$ cat src/rtl/USBPkg.sv
// Shared USB transaction constants: packet identifiers and transaction FSM state encodings.
package USBPkg;

    localparam logic [3:0] PID_OUT   = 4'b0001;
    localparam logic [3:0] PID_IN    = 4'b1001;
    localparam logic [3:0] PID_DATA0 = 4'b0011;
    localparam logic [3:0] PID_DATA1 = 4'b1011;
    localparam logic [3:0] PID_ACK   = 4'b0010;
    localparam logic [3:0] PID_NAK   = 4'b1010;
    localparam logic [3:0] PID_STALL = 4'b1110;

    typedef logic [2:0] state_t;

    localparam state_t ST_IDLE      = 3'd0;
    localparam state_t ST_TOKEN     = 3'd1;
    localparam state_t ST_DATA      = 3'd2;
    localparam state_t ST_WAIT_HS   = 3'd3;
    localparam state_t ST_WAIT_DATA = 3'd4;
    localparam state_t ST_SEND_HS   = 3'd5;
    localparam state_t ST_DONE      = 3'd6;

endpackage

$ cat src/rtl/usb_xact_timer.sv
// Response timeout counter: cleared while not waiting, counts each waiting cycle and
// flags expiry once TIMEOUT waiting cycles have elapsed.
module usb_xact_timer #(
    parameter int unsigned TIMEOUT = 255
) (
    input  logic i_clock,
    input  logic i_reset_n,
    input  logic i_clear,
    input  logic i_enable,
    output logic o_expired
);

    localparam logic [15:0] LP_LAST = 16'(TIMEOUT - 1);

    logic [15:0] r_count;

    always_ff @(posedge i_clock) begin
        if (!i_reset_n || i_clear) begin
            r_count <= '0;
        end else if (i_enable && !o_expired) begin
            r_count <= r_count + 16'd1;
        end
    end

    // Expiry on the TIMEOUT-th waiting cycle, counting the entry cycle as the first.
    assign o_expired = i_enable && (r_count == LP_LAST);

endmodule

$ cat src/rtl/usb_host_xact.sv
// Host-side USB transaction engine: token, optional data, handshake, per-endpoint data
// toggles, retries on NAK / timeout / bad CRC and STALL termination.
module usb_host_xact
    import USBPkg::*;
#(
    parameter int unsigned DATA_BYTES = 8,
    parameter int unsigned MAX_RETRY  = 3,
    parameter int unsigned TIMEOUT    = 255
) (
    input  logic                      i_clock,
    input  logic                      i_reset_n,
    input  logic                      i_start,
    input  logic                      i_is_read,
    input  logic [6:0]                i_addr,
    input  logic [3:0]                i_endp,
    input  logic [8*DATA_BYTES-1:0]   i_wr_data,
    output logic                      o_busy,
    output logic                      o_done,
    output logic                      o_success,
    output logic [8*DATA_BYTES-1:0]   o_rd_data,
    output logic                      o_tx_valid,
    input  logic                      i_tx_ready,
    output logic [3:0]                o_tx_pid,
    output logic [6:0]                o_tx_addr,
    output logic [3:0]                o_tx_endp,
    output logic [8*DATA_BYTES-1:0]   o_tx_payload,
    input  logic                      i_rx_valid,
    input  logic [3:0]                i_rx_pid,
    input  logic [8*DATA_BYTES-1:0]   i_rx_payload,
    input  logic                      i_rx_crc_ok
);

    localparam int unsigned LP_W         = 8 * DATA_BYTES;
    localparam logic [3:0]  LP_MAX_RETRY = 4'(MAX_RETRY);

    state_t          r_state;
    logic            r_is_read;
    logic [6:0]      r_addr;
    logic [3:0]      r_endp;
    logic [LP_W-1:0] r_wr_data;
    logic [3:0]      r_retry_cnt;
    logic [15:0]     r_toggle;
    logic [LP_W-1:0] r_rd_data;
    logic            r_success;
    logic            r_wrong_tgl;

    state_t          w_state_nxt;
    logic [3:0]      w_retry_nxt;
    logic [15:0]     w_toggle_nxt;
    logic [LP_W-1:0] w_rd_data_nxt;
    logic            w_success_nxt;
    logic            w_wrong_nxt;
    logic            w_do_retry;
    logic            w_in_wait;
    logic            w_expired;
    logic            w_rx_is_data;
    logic            w_tgl_match;

    assign w_in_wait    = (r_state == ST_WAIT_HS) || (r_state == ST_WAIT_DATA);
    assign w_rx_is_data = (i_rx_pid == PID_DATA0) || (i_rx_pid == PID_DATA1);
    assign w_tgl_match  = ((i_rx_pid == PID_DATA1) == r_toggle[r_endp]);

    usb_xact_timer #(
        .TIMEOUT (TIMEOUT)
    ) u_timer (
        .i_clock   (i_clock),
        .i_reset_n (i_reset_n),
        .i_clear   (!w_in_wait),
        .i_enable  (w_in_wait),
        .o_expired (w_expired)
    );

    always_comb begin
        w_state_nxt   = r_state;
        w_retry_nxt   = r_retry_cnt;
        w_toggle_nxt  = r_toggle;
        w_rd_data_nxt = r_rd_data;
        w_success_nxt = r_success;
        w_wrong_nxt   = r_wrong_tgl;
        w_do_retry    = 1'b0;
        case (r_state)
            ST_IDLE: begin
                if (i_start) begin
                    w_state_nxt   = ST_TOKEN;
                    w_retry_nxt   = '0;
                    w_success_nxt = 1'b0;
                    w_wrong_nxt   = 1'b0;
                end
            end
            ST_TOKEN: begin
                if (i_tx_ready) w_state_nxt = r_is_read ? ST_WAIT_DATA : ST_DATA;
            end
            ST_DATA: begin
                if (i_tx_ready) w_state_nxt = ST_WAIT_HS;
            end
            ST_WAIT_HS: begin
                if (i_rx_valid && !i_rx_crc_ok) begin
                    w_do_retry = 1'b1;
                end else if (i_rx_valid && i_rx_pid == PID_ACK) begin
                    w_toggle_nxt[r_endp] = ~r_toggle[r_endp];
                    w_success_nxt        = 1'b1;
                    w_state_nxt          = ST_DONE;
                end else if (i_rx_valid && i_rx_pid == PID_NAK) begin
                    w_do_retry = 1'b1;
                end else if (i_rx_valid && i_rx_pid == PID_STALL) begin
                    w_success_nxt = 1'b0;
                    w_state_nxt   = ST_DONE;
                end else if (w_expired) begin
                    w_do_retry = 1'b1;
                end
            end
            ST_WAIT_DATA: begin
                if (i_rx_valid && !i_rx_crc_ok) begin
                    w_do_retry = 1'b1;
                end else if (i_rx_valid && w_rx_is_data) begin
                    w_state_nxt = ST_SEND_HS;
                    if (w_tgl_match) begin
                        w_rd_data_nxt        = i_rx_payload;
                        w_toggle_nxt[r_endp] = ~r_toggle[r_endp];
                        w_success_nxt        = 1'b1;
                        w_wrong_nxt          = 1'b0;
                    end else begin
                        // Device missed our previous ACK: acknowledge, drop data, ask again.
                        w_wrong_nxt = 1'b1;
                    end
                end else if (i_rx_valid && i_rx_pid == PID_NAK) begin
                    w_do_retry = 1'b1;
                end else if (i_rx_valid && i_rx_pid == PID_STALL) begin
                    w_success_nxt = 1'b0;
                    w_state_nxt   = ST_DONE;
                end else if (w_expired) begin
                    w_do_retry = 1'b1;
                end
            end
            ST_SEND_HS: begin
                if (i_tx_ready) begin
                    if (r_wrong_tgl) begin
                        w_wrong_nxt = 1'b0;
                        w_do_retry  = 1'b1;
                    end else begin
                        w_state_nxt = ST_DONE;
                    end
                end
            end
            ST_DONE: w_state_nxt = ST_IDLE;
            default: w_state_nxt = ST_IDLE;
        endcase

        if (w_do_retry) begin
            if (r_retry_cnt < LP_MAX_RETRY) begin
                w_retry_nxt = r_retry_cnt + 4'd1;
                w_state_nxt = ST_TOKEN;
            end else begin
                w_success_nxt = 1'b0;
                w_state_nxt   = ST_DONE;
            end
        end
    end

    always_ff @(posedge i_clock) begin
        if (!i_reset_n) begin
            r_state     <= ST_IDLE;
            r_is_read   <= 1'b0;
            r_addr      <= '0;
            r_endp      <= '0;
            r_wr_data   <= '0;
            r_retry_cnt <= '0;
            r_toggle    <= '0;
            r_rd_data   <= '0;
            r_success   <= 1'b0;
            r_wrong_tgl <= 1'b0;
        end else begin
            r_state     <= w_state_nxt;
            r_retry_cnt <= w_retry_nxt;
            r_toggle    <= w_toggle_nxt;
            r_rd_data   <= w_rd_data_nxt;
            r_success   <= w_success_nxt;
            r_wrong_tgl <= w_wrong_nxt;
            if (r_state == ST_IDLE && i_start) begin
                r_is_read <= i_is_read;
                r_addr    <= i_addr;
                r_endp    <= i_endp;
                r_wr_data <= i_wr_data;
            end
        end
    end

    always_comb begin
        o_tx_valid   = 1'b0;
        o_tx_pid     = '0;
        o_tx_payload = '0;
        case (r_state)
            ST_TOKEN: begin
                o_tx_valid = 1'b1;
                o_tx_pid   = r_is_read ? PID_IN : PID_OUT;
            end
            ST_DATA: begin
                o_tx_valid   = 1'b1;
                o_tx_pid     = r_toggle[r_endp] ? PID_DATA1 : PID_DATA0;
                o_tx_payload = r_wr_data;
            end
            ST_SEND_HS: begin
                o_tx_valid = 1'b1;
                o_tx_pid   = PID_ACK;
            end
            default: begin
                o_tx_valid = 1'b0;
            end
        endcase
    end

    assign o_tx_addr = r_addr;
    assign o_tx_endp = r_endp;
    assign o_busy    = (r_state != ST_IDLE);
    assign o_done    = (r_state == ST_DONE);
    assign o_success = r_success;
    assign o_rd_data = r_rd_data;

endmodule

$ cat config.mk
export PLATFORM = ihp-sg13g2
export DESIGN_NAME = usb_host_xact
export DESIGN_NICKNAME = d
export VERILOG_FILES = /design/src/rtl/USBPkg.sv /design/src/rtl/usb_xact_timer.sv /design/src/rtl/usb_host_xact.sv
export SDC_FILE = /design/constraint.sdc
export NUM_CORES = 1
export LEC_CHECK = 0
export BUFFER_PORTS_ARGS = -buffer_cell sg13g2_buf_2
export CAP_MARGIN = 20
export CORE_ASPECT_RATIO = 1.4
export CORE_MARGIN = 25
export CORE_UTILIZATION = 33
export CTS_BUF_LIST = sg13g2_buf_8
export DETAILED_ROUTE_END_ITERATION = 6
export HOLD_SLACK_MARGIN = 0.06
export PLACE_DENSITY = 0.66
export SYNTH_ARGS = -nofsm -noshare
export SYNTH_HDL_FRONTEND = slang
export SYNTH_SLANG_ARGS = --single-unit
$ cat constraint.sdc
create_clock -name i_clock -period 4.15 [get_ports i_clock]
set_clock_uncertainty 0.05 [all_clocks]
set_input_delay 0.2075 -clock i_clock [delete_from_list [all_inputs] [get_ports i_clock]]
set_output_delay 0.2075 -clock i_clock [all_outputs]
set_load 0.005 [all_outputs]
$ cat ihp-sg13g2_excerpts/config.mk
# Excerpt of ihp-sg13g2/config.mk
# A value set with ?= is a default, which the design's own settings replace.
export DONT_USE_CELLS += \
sg13g2_lgcp_1 \
sg13g2_sighold \
sg13g2_slgcp_1 \
sg13g2_dfrbp_2
export MIN_ROUTING_LAYER    ?= Metal2
export MAX_ROUTING_LAYER    ?= Metal5
$ cat ihp-sg13g2_excerpts/tech.lef
# Excerpt of ihp-sg13g2/lef/sg13g2_tech.lef
LAYER Metal1
  TYPE ROUTING ;
  DIRECTION HORIZONTAL ;
  PITCH 0.42 ;
  WIDTH 0.16 ;
END Metal1
LAYER Metal2
  TYPE ROUTING ;
  DIRECTION VERTICAL ;
  PITCH 0.48 ;
  WIDTH 0.20 ;
END Metal2
LAYER Metal3
  TYPE ROUTING ;
  DIRECTION HORIZONTAL ;
  PITCH 0.42 ;
  WIDTH 0.20 ;
END Metal3
LAYER Metal4
  TYPE ROUTING ;
  DIRECTION VERTICAL ;
  PITCH 0.48 ;
  WIDTH 0.20 ;
END Metal4
LAYER Metal5
  TYPE ROUTING ;
  DIRECTION HORIZONTAL ;
  PITCH 0.42 ;
  WIDTH 0.20 ;
END Metal5
# Excerpt of ihp-sg13g2/lef/sg13g2_stdcell.lef
SITE CoreSite
  CLASS CORE ;
  SIZE 0.48 BY 3.78 ;
END CoreSite
$ cat ihp-sg13g2_excerpts/setRC.tcl
# Excerpt of ihp-sg13g2/setRC.tcl
# kohm/um and pF/um, for estimates until the routed wires are extracted.
set_layer_rc -layer Metal2 -resistance 2.53519E-03 -capacitance 1.69121E-04
set_layer_rc -layer Metal3 -resistance 1.54329E-03 -capacitance 1.82832E-04
set_layer_rc -layer Metal4 -resistance 6.31424E-04 -capacitance 1.66454E-04
set_layer_rc -layer Metal5 -resistance 6.84051E-04 -capacitance 8.57431E-05
set_wire_rc -signal -resistance 2.07259E-03 -capacitance 1.73072E-04
set_wire_rc -clock -resistance 2.48603E-03 -capacitance 1.44812E-04
$ cat ihp-sg13g2_excerpts/cells.lib
/* An excerpt, not the whole library; the values are those that the flow read. Cells: for some kinds
   of gate, the type with the most total area after synthesis. It also covers part of the worst
   setup path after synthesis. Some of that path's arcs have their delay table, with only the index
   points near the path's slews and loads. Where several tables fit an arc's edges, the slowest sets
   its delay; tables that set no delay on this path are left out. The other tables are samples, cut
   to their first index points. Other cells, attributes and tables are omitted. */
/* ihp-sg13g2/lib/sg13g2_stdcell_typ_1p20V_25C.lib */
library (sg13g2_stdcell_typ_1p20V_25C) {
  delay_model : table_lookup;
  capacitive_load_unit (1,pf);
  leakage_power_unit : "1pW";
  time_unit : "1ns";
  voltage_unit : "1V";
  input_threshold_pct_fall : 50;
  input_threshold_pct_rise : 50;
  nom_temperature : 25;
  nom_voltage : 1.2;
  output_threshold_pct_fall : 50;
  output_threshold_pct_rise : 50;
  slew_lower_threshold_pct_fall : 20;
  slew_lower_threshold_pct_rise : 20;
  slew_upper_threshold_pct_fall : 80;
  slew_upper_threshold_pct_rise : 80;
  operating_conditions (sg13g2_stdcell_typ_1p20V_25C) {
    process : 1;
    temperature : 25;
    voltage : 1.2;
  }
  power_lut_template (POWER_7x7ds1) {
    variable_1 : input_transition_time;
    variable_2 : total_output_net_capacitance;
  }
  lu_table_template (TIMING_DELAY_7x7ds1) {
    variable_1 : input_net_transition;
    variable_2 : total_output_net_capacitance;
  }
  power_lut_template (passive_POWER_7x1ds1) {
    variable_1 : input_transition_time;
  }
  cell (sg13g2_a22oi_1) {
    area : 10.8486;
    pin (Y) {
      direction : "output";
      function : "!((A1*A2)+(B1*B2))";
      timing () {
        related_pin : "B2";
        timing_sense : negative_unate;
        timing_type : combinational;
        when : "(A1 * !A2)";
        cell_rise (TIMING_DELAY_7x7ds1) {
          index_1 ("0.0186, 0.0966");
          index_2 ("0.001, 0.0234");
          values ( \
            "0.0488768, 0.181292", \
            "0.0767183, 0.216653" \
          );
        }
      }
    }
    pin (A1) {
      direction : "input";
      capacitance : 0.00310361;
      rise_capacitance : 0.00308057;
      fall_capacitance : 0.00312665;
    }
    pin (A2) {
      direction : "input";
      capacitance : 0.00309569;
      rise_capacitance : 0.00314706;
      fall_capacitance : 0.00304433;
    }
    pin (B1) {
      direction : "input";
      capacitance : 0.00303787;
      rise_capacitance : 0.00317505;
      fall_capacitance : 0.0029007;
    }
    pin (B2) {
      direction : "input";
      capacitance : 0.00301539;
      rise_capacitance : 0.00307879;
      fall_capacitance : 0.002952;
    }
  }
  cell (sg13g2_and2_1) {
    area : 9.072;
    cell_leakage_power : 137.61;
    pin (X) {
      direction : "output";
      function : "(A*B)";
      timing () {
        related_pin : "B";
        timing_sense : positive_unate;
        timing_type : combinational;
        cell_rise (TIMING_DELAY_7x7ds1) {
          index_1 ("0.0186, 0.0966, 0.174");
          index_2 ("0.001, 0.0234, 0.039");
          values ( \
            "0.0708644, 0.139707, 0.183297", \
            "0.101782, 0.171414, 0.21506", \
            "0.12286, 0.19369, 0.237393" \
          );
        }
      }
    }
    pin (A) {
      direction : "input";
      capacitance : 0.00254256;
      rise_capacitance : 0.00254437;
      fall_capacitance : 0.00254074;
    }
    pin (B) {
      direction : "input";
      capacitance : 0.00253612;
      rise_capacitance : 0.0025895;
      fall_capacitance : 0.00248274;
    }
  }
  cell (sg13g2_buf_1) {
    area : 7.2576;
    cell_leakage_power : 110.317;
    pin (X) {
      direction : "output";
      function : "A";
    }
    pin (A) {
      direction : "input";
      capacitance : 0.00226339;
      rise_capacitance : 0.00229273;
      fall_capacitance : 0.00223405;
    }
  }
  cell (sg13g2_buf_16) {
    area : 45.36;
    pin (X) {
      direction : "output";
      function : "A";
      timing () {
        related_pin : "A";
        timing_sense : positive_unate;
        timing_type : combinational;
        cell_fall (TIMING_DELAY_7x7ds1) {
          index_1 ("0.0186, 0.0966, 0.174");
          index_2 ("0.001, 0.3744, 0.624");
          values ( \
            "0.0631229, 0.12956, 0.165312", \
            "0.100157, 0.167888, 0.203552", \
            "0.124746, 0.194519, 0.230303" \
          );
        }
      }
    }
    pin (A) {
      direction : "input";
      capacitance : 0.0170499;
      rise_capacitance : 0.0173358;
      fall_capacitance : 0.016764;
    }
  }
  cell (sg13g2_buf_4) {
    area : 14.5152;
    pin (X) {
      direction : "output";
      function : "A";
      timing () {
        related_pin : "A";
        timing_sense : positive_unate;
        timing_type : combinational;
        cell_fall (TIMING_DELAY_7x7ds1) {
          index_1 ("0.0186, 0.0966, 0.174");
          index_2 ("0.001, 0.0936");
          values ( \
            "0.0624446, 0.126646", \
            "0.0998451, 0.165055", \
            "0.124525, 0.191821" \
          );
        }
      }
    }
    pin (A) {
      direction : "input";
      capacitance : 0.00370215;
      rise_capacitance : 0.0038592;
      fall_capacitance : 0.00354511;
    }
  }
  cell (sg13g2_dfrbpq_1) {
    area : 48.9888;
    cell_leakage_power : 510.516;
    pin (Q) {
      direction : "output";
      function : "IQ";
      timing () {
        related_pin : "CLK";
        timing_sense : non_unate;
        timing_type : rising_edge;
        cell_rise (TIMING_DELAY_7x7ds1) {
          index_1 ("0.0186, 0.0966, 0.174");
          index_2 ("0.001, 0.0234");
          values ( \
            "0.156312, 0.221556", \
            "0.193883, 0.259702", \
            "0.219552, 0.28525" \
          );
        }
      }
    }
    pin (CLK) {
      direction : "input";
      capacitance : 0.00276968;
      rise_capacitance : 0.00296935;
      fall_capacitance : 0.00253673;
      internal_power () {
        rise_power (passive_POWER_7x1ds1) {
          index_1 ("0.0186, 0.0966");
          values ( \
            "0.0110468, 0.0106605" \
          );
        }
      }
    }
    pin (D) {
      direction : "input";
      capacitance : 0.00141962;
      rise_capacitance : 0.00140953;
      fall_capacitance : 0.00142972;
    }
    pin (RESET_B) {
      direction : "input";
      capacitance : 0.00508666;
      rise_capacitance : 0.00509659;
      fall_capacitance : 0.00507838;
    }
    ff (IQ,IQN) {
      clear : "RESET_B'";
      clocked_on : "CLK";
      next_state : "D";
    }
  }
  cell (sg13g2_mux2_1) {
    area : 18.144;
    cell_leakage_power : 246.339;
    pin (X) {
      direction : "output";
      function : "(!S*A0)+(S*A1)";
      internal_power () {
        related_pin : "S";
        rise_power (POWER_7x7ds1) {
          index_1 ("0.0186, 0.0966");
          index_2 ("0.001, 0.0234");
          values ( \
            "0.00907677, 0.00945737", \
            "0.00898543, 0.00934673" \
          );
        }
      }
    }
    pin (A0) {
      direction : "input";
      capacitance : 0.00278055;
      rise_capacitance : 0.00282301;
      fall_capacitance : 0.00273808;
    }
    pin (A1) {
      direction : "input";
      capacitance : 0.00288461;
      rise_capacitance : 0.0029269;
      fall_capacitance : 0.00284232;
    }
    pin (S) {
      direction : "input";
      capacitance : 0.00505031;
      rise_capacitance : 0.00509659;
      fall_capacitance : 0.00500403;
    }
  }
  cell (sg13g2_mux4_1) {
    area : 38.1024;
    pin (X) {
      direction : "output";
      function : "(A0*(!S0*!S1))+(A1*(S0*!S1))+(A2*(!S0*S1))+(A3*(S0*S1))";
      timing () {
        related_pin : "A3";
        timing_sense : positive_unate;
        timing_type : combinational;
        cell_fall (TIMING_DELAY_7x7ds1) {
          index_1 ("0.0186, 0.0966, 0.174");
          index_2 ("0.001, 0.0234");
          values ( \
            "0.171646, 0.252591", \
            "0.202228, 0.283032", \
            "0.227146, 0.308496" \
          );
        }
      }
    }
    pin (A0) {
      direction : "input";
      capacitance : 0.0027824;
      rise_capacitance : 0.00282588;
      fall_capacitance : 0.00273892;
    }
    pin (A1) {
      direction : "input";
      capacitance : 0.00275974;
      rise_capacitance : 0.00280055;
      fall_capacitance : 0.00271894;
    }
    pin (A2) {
      direction : "input";
      capacitance : 0.00278105;
      rise_capacitance : 0.0028228;
      fall_capacitance : 0.0027393;
    }
    pin (A3) {
      direction : "input";
      capacitance : 0.00284281;
      rise_capacitance : 0.00288339;
      fall_capacitance : 0.00280222;
    }
    pin (S0) {
      direction : "input";
      capacitance : 0.00824878;
      rise_capacitance : 0.00983066;
      fall_capacitance : 0.0066669;
    }
    pin (S1) {
      direction : "input";
      capacitance : 0.00501805;
      rise_capacitance : 0.0050733;
      fall_capacitance : 0.0049628;
    }
  }
  cell (sg13g2_nand4_1) {
    area : 10.8864;
    pin (Y) {
      direction : "output";
      function : "!(A*B*C*D)";
      timing () {
        related_pin : "D";
        timing_sense : negative_unate;
        timing_type : combinational;
        cell_fall (TIMING_DELAY_7x7ds1) {
          index_1 ("0.0186, 0.0966");
          index_2 ("0.001, 0.0234");
          values ( \
            "0.0829563, 0.26089", \
            "0.108794, 0.289985" \
          );
        }
      }
    }
    pin (A) {
      direction : "input";
      capacitance : 0.00287103;
      rise_capacitance : 0.00290247;
      fall_capacitance : 0.00283958;
    }
    pin (B) {
      direction : "input";
      capacitance : 0.00301034;
      rise_capacitance : 0.00310698;
      fall_capacitance : 0.00291369;
    }
    pin (C) {
      direction : "input";
      capacitance : 0.00302907;
      rise_capacitance : 0.00313842;
      fall_capacitance : 0.00291972;
    }
    pin (D) {
      direction : "input";
      capacitance : 0.00299934;
      rise_capacitance : 0.00312127;
      fall_capacitance : 0.00287742;
    }
  }
  cell (sg13g2_o21ai_1) {
    area : 9.072;
    cell_leakage_power : 126.64;
    pin (Y) {
      direction : "output";
      function : "!((A1+A2)*B1)";
    }
    pin (A1) {
      direction : "input";
      capacitance : 0.00337155;
      rise_capacitance : 0.00346418;
      fall_capacitance : 0.00327892;
    }
    pin (A2) {
      direction : "input";
      capacitance : 0.0033406;
      rise_capacitance : 0.00352754;
      fall_capacitance : 0.00315366;
    }
    pin (B1) {
      direction : "input";
      capacitance : 0.00320963;
      rise_capacitance : 0.00329962;
      fall_capacitance : 0.00311964;
    }
  }
}
* Word level (Yosys, flattened, before mapping) *
Cells that the tools add are included.

word-level totals
  flip-flop bits (word level) = 181
  input bits = 150
  logic and storage cells = 132

cells by class
  add/subtract/negate cells = 2
  magnitude comparators = 3
  equality and inequality tests = 27
  muxes and demuxes = 62
  bitwise logic cells = 2
  reductions and logical operators = 25

operators by type and width
  kind                     count
  $mux W16                 5
  $mux W64                 1
  $mux W3                  14
  $pmux W16 S2             1
  $mux W1                  27
  $mux W4                  6
  $ne A3 B3 Y1 const B     7
  $pmux W3 S6              1
  $add A16 B1 Y16 const B  1
  $bwmux W16               1
  $eq A16 B8 Y1 const B    1
  $eq A4 B4 Y1 const B     3
  $pmux W4 S3              1
  $ne A2 B2 Y1 const B     5
  $eq A3 B3 Y1 const B     3
  $logic_and A1 B1 Y1      9
  $pmux W1 S3              3
  $eq A4 B2 Y1 const B     2
  $reduce_and A7 Y1        1
  $eq A3 B2 Y1 const B     2
  $reduce_and A6 Y1        1
  $reduce_bool A3 Y1       2
  $lt A4 B5 Y1 const B     1
  $reduce_and A5 Y1        1
  15 further kinds         22

* Depth between registers and ports, before layout *
  depth after elaboration = 11
  depth in mapped cells = 11
  depth with buffers taken out = 6

* Cells and area by module *
Synthesis repeated with hierarchy kept, for this count alone.

second synthesis, totals
  cells, all modules = 919
  area total of the unflattened synthesis = 16735.9 um2

modules (own cells, without submodules)
  module          times used  cells each  area an instance (um2)
  usb_host_xact   1           836         15244.5
  usb_xact_timer  1           83          1491.4

* Worst setup path before layout *
Ideal clock, no wire load.

  path type = register to register
  start point = register r_endp[2], in the netlist o_tx_endp[2]
  end point = register r_rd_data[0], in the netlist o_rd_data[0]
  library setup time = 0.117 ns
  arrival time = 1.407 ns
  data required time = 3.983 ns
  path slack = 2.576 ns
  cell stages (with the launch flop) = 12
  cell sequence = dfrbpq_1 buf_8 buf_16 mux2_1 mux4_1 a22oi_1 nand4_1 buf_4 buf_16 buf_16 mux2_1 and2_1

on the way
  cells in the longest elaborated chain, start to end = 4

RTL lines
  item                                line                  RTL
  start: declaration                  usb_host_xact.sv:39   logic [3:0] r_endp;
  start signal: assignment            usb_host_xact.sv:182  r_endp <= i_endp;
  $bmux W1 S4                         usb_host_xact.sv:61   assign w_tgl_match = ((i_rx_pid == PID_DATA1) == r_toggle[r_endp]);
  $mux W1 (not written as such)       usb_host_xact.sv:61
  $eq A1 B1 Y1                        usb_host_xact.sv:61
  $reduce_and A4 Y1 (no source line)  -
  end signal: assignment              usb_host_xact.sv:176  r_rd_data <= w_rd_data_nxt;
  end: declaration                    usb_host_xact.sv:43   logic [LP_W-1:0] r_rd_data;

No other way between the ends. The select of a mux whose other input is x is not followed.
A chain may end at the register's enable or synchronous reset.

* Final worst setup path *
  start point = register r_endp[2], in the netlist o_tx_endp[2]
  end point = register r_rd_data[38], in the netlist o_rd_data[38]

Same word-level chain as after synthesis.

* Use of the excerpt's cells after synthesis *
cells by type
  cell type                      count  total area (um2)
  dfrbpq_1                       181    8867.0
  mux2_1                         150    2721.6
  and2_1                         223    2023.1
  o21ai_1                        40     362.9
  buf_1                          44     319.3
  buf_16                         7      317.5
  nand4_1                        10     108.9
  mux4_1                         2      76.2
  a22oi_1                        5      54.2
  buf_4                          3      43.5
  types not in the excerpt (23)  173    1660.2
  all cells                      838    16554.4

* Slew, load and delay along the worst setup path after synthesis *
Ideal clock, no wire load.

launch
  path type = register to register
  clock arrival at the launching flip-flop = 0.0000 ns

arc by arc
  cell type  arc     edge in and out  input transition (ns)  fanout  load capacitance (pF)  cell delay (ns)
  dfrbpq_1   CLK->Q  rise->rise       0.0000                 2       0.0137                 0.1843
  buf_8      A->X    rise->rise       0.0659                 4       0.0326                 0.0913
  buf_16     A->X    rise->rise       0.0317                 10      0.0401                 0.0700
  mux2_1     S->X    rise->fall       0.0245                 1       0.0028                 0.1464
  mux4_1     A3->X   fall->fall       0.0349                 4       0.0105                 0.2122
  a22oi_1    B2->Y   fall->rise       0.0624                 2       0.0062                 0.0964
  nand4_1    D->Y    rise->fall       0.0956                 1       0.0036                 0.1291
  buf_4      A->X    fall->fall       0.0837                 2       0.0203                 0.1072
  buf_16     A->X    fall->fall       0.0324                 10      0.1088                 0.0890
  buf_16     A->X    fall->fall       0.0364                 10      0.0500                 0.0804
  mux2_1     S->X    fall->rise       0.0258                 1       0.0026                 0.1236
  and2_1     B->X    rise->rise       0.0313                 1       0.0014                 0.0772

end of the path
  arrival time = 1.4070 ns
  data required time = 3.9832 ns
  path slack = 2.5761 ns

==> results.md <==
- Vert. Die Dim: 315 µm
- Tcrit/Tclk final: 0.603
- Initial Utilization: 0.336
- Avg Synthesized Cell Area: 19.8 µm²
- Final GP Congestion: 0.582
- Critical path fanouts, max: 8
- DRT antenna net count: 0
- Critical R2R Capture: o_rd_data[38]
- WS Path Type: reg -> reg
- DR vias/cell: 5.13
- Io pins: 297
- Root Driver: buf_8
- Run status: finished, violations left
- Headroom to the max-slew limit: 0.747
- Post-synth top area cell: dfrbpq_1
- # port buffers: 295
- Required @ worst endpoint: 4.29 ns
- Drc violations: 0
- Overall Global Routing Usage: 0.0679
- Hold Violations, Final: 0
- Tmin final: 2.50 ns
- Reg2reg setup slack: 1.65 ns
- Wire length of the first global-routing pass: 57,000 µm
- TritonCTS clock tree: built
- Pwr Density: 211 nW/µm²
- Vias in the first global route: 7,720
- Avg WL per Cell: 28.2 µm
- Mapped Cells: 838
- Top cell type's share of synthesized area: 0.536
- Max-fanout violation count: 1
- Hold_buf cts: 0
- Cell Area, Placed: 20,300 µm²
- Failing checks: max-fanout violations
- CP Launch Type: flop
- Setup Buffers After CTS: 0
- VDD IR max: 2.39 mV
- Worst Tran Pin Value: 0.635 ns
- Synth Cell Area: 16,600 µm²
- Post-cts resize count: 0
- Hold crit path type: in -> reg
- CP arrival: 2.64 ns
- Setup TNS: 0 ns
- GRT overflow: 0
- Initial antenna violation count: 0
- #FFs+latches synth: 181
- Largest net degree at the start of global routing: 17
- Worst setup path endpoint: o_rd_data[38]
- Share of cells above drive strength 1: 0.247
- Number of well taps: 0
- Max Clock Freq: 0.400 GHz
- Max-slew violations: 0
- Leakage Power: 1840 nW
- Clk pin slew, worst setup/hold paths: 0.03 ns
- CTS Sinks: 181
- Synthesis Warnings: 1
- # rows: 69
- RSZ-0062 raised after global routing: no
- Max-cap violations: 0
- DR vias: 7,145
- Design area: 21,700 µm²
- DRT Pass-1 Iters: 4
- Final hold slack: 0.110 ns
- Final Util: 0.440
- Worst R2R Start: o_tx_endp[2]
- CTS Buf Count: 49
- Sequential fraction of the synthesis area: 0.536
- R2R cell count: 9
- H-Tree Depth: 5
- Die width: 239 µm
- Final HPWL DP: 32,200 µm
- DR iter-0 viols: 327
- Diodes inserted: 0
- Die area: 75,400 µm²
- Synth area leaders: dfrbpq_1 54%, mux2_1 16%, and2_1 12%
- Nets@finish: 1,533
- Worst setup path start: o_tx_endp[2]
- Clock buffer depth: 3
- CP Capture Type: flop
- Synth Flop Type: dfrbpq_1
- Hold path depth: 3
- Core Region: 49,200 µm²
- Area grow syn2layout: 30.9%
- Post-Route WL: 39,200 µm
- Library cells used by synthesis: 33
- Clock latency on the worst-skew pair: 0.31 ns
- Final setup fails: 0
[critical path, cell delays in order, from the launching register on]
cell and delay, ns:
dfrbpq_1 0.27, buf_1 0.21, mux2_1 0.21, mux4_1 0.23
a22oi_1 0.12, nand4_1 0.56, buf_1 0.27, buf_1 0.21
mux2_1 0.17, and2_1 0.09
[synth_stat cells, drive strengths merged, types with 4 or more instances]
master / count
a21oi: 21
a221oi: 7
nor4: 5
nand2: 19
nand4: 10
and3: 7
buf: 61
dfrbpq: 181
nor2: 32
nand3: 17
xnor2: 4
or2: 4
nand2b: 5
mux2: 150
nor2b: 9
o21ai: 40
nand3b: 4
inv: 9
a21o: 5
and2: 223
xor2: 10
a22oi: 5
[kinds of logic (layout without fill, tap and decap cells)]
family                    Yosys count  after routing  share of synthesized area
muxes                             152            152                      0.169
xor gates and xnor gates           14             14                     0.0123
DFF                               181            181                      0.536
other                               2            182                   0.000877
and+or+nand+nor                   341            341                      0.187
buffers and inverters              70            444                     0.0488
AOI/OAI and AO/OA                  78             78                     0.0467
[sequential cells by signal, summed over array words and instances (netlist names)]
register         cells
u_timer.r_count     16
r_retry_cnt          4
r_is_read            1
o_rd_data           64
o_tx_endp            4
r_wrong_tgl          1
o_success            1
r_toggle            16
r_state              3
o_tx_addr            7
r_wr_data           64
[power breakdown]
group | internal, mW | switching (mW)
Sequential | 2.52 | 0.0476
Clock | 0.873 | 0.513
Combinational | 0.330 | 0.281
Total | 3.72 | 0.841
[final cells by class]
| cell class | count | area (µm²) |
|---|---|---|
| Inverter | 9 | 49.0 |
| Sequential cell | 181 | 8870 |
| Fill cell | 2976 | 27500 |
| Clock inverter | 11 | 59.9 |
| Multi-Input combinational cell | 585 | 6870 |
| Clock buffer | 49 | 1160 |
| Tie cell | 182 | 1320 |
| Timing Repair Buffer | 375 | 3350 |
[cells in the final DEF (no fill, tap or decap), types with 2 or more instances in the layout]
| cell type | synthesis | routed |
|---|---|---|
| a21o_1 | 5 | 5 |
| a21oi_1 | 21 | 21 |
| a221oi_1 | 7 | 7 |
| a22oi_1 | 5 | 5 |
| and2_1 | 223 | 223 |
| and3_1 | 7 | 7 |
| buf_1 | 44 | 70 |
| buf_2 | 6 | 295 |
| buf_8 | 1 | 49 |
| dfrbpq_1 | 181 | 181 |
| dlygate4sd3_1 | 0 | 10 |
| inv_1 | 9 | 20 |
| mux2_1 | 150 | 150 |
| mux4_1 | 2 | 2 |
| nand2_1 | 19 | 19 |
| nand2b_1 | 5 | 5 |
| nand3_1 | 17 | 17 |
| nand3b_1 | 4 | 4 |
| nand4_1 | 10 | 10 |
| nor2_1 | 32 | 32 |
| nor2b_1 | 9 | 9 |
| nor4_1 | 5 | 5 |
| o21ai_1 | 40 | 40 |
| or2_1 | 4 | 4 |
| or3_1 | 2 | 2 |
| or4_1 | 2 | 2 |
| tiehi | 1 | 181 |
| xnor2_1 | 4 | 4 |
| xor2_1 | 10 | 10 |
[per-stage QoR]
stage | std cells | power [mW] | worst slack, ns
2_1_floorplan | 1018 | 3.00 | 2.58
3_3_place_gp | 1322 | 3.19 | 1.63
3_5_place_dp | 1322 | 3.20 | 1.58
4_1_cts | 1382 | 4.60 | 1.57
5_1_grt | 1392 | 4.76 | 1.40
6_report | 1392 | 4.56 | 1.65
[how the worst min path moves through the flow]
stage	end	startpoint	slack, ns
after floorplan	r_retry_cnt[3]	r_retry_cnt[3]	0.21
after global placement	r_retry_cnt[3]	r_retry_cnt[3]	0.22
after detailed placement	r_retry_cnt[3]	r_retry_cnt[3]	0.22
after CTS	r_retry_cnt[3]	i_reset_n	0.06
after global routing	r_wr_data[61]	i_wr_data[61]	0.06
final	r_wr_data[53]	i_wr_data[53]	0.11
[per-layer routing]
metal / GRT usage / share of wire / wire length (µm)
Metal5: 0 / 0 / 0
Metal4: 0.000577 / 0.024 / 957
Metal3: 0.106 / 0.43 / 16800
Metal2: 0.172 / 0.55 / 21500
Note: power is estimated with default switching activity, not from simulation.
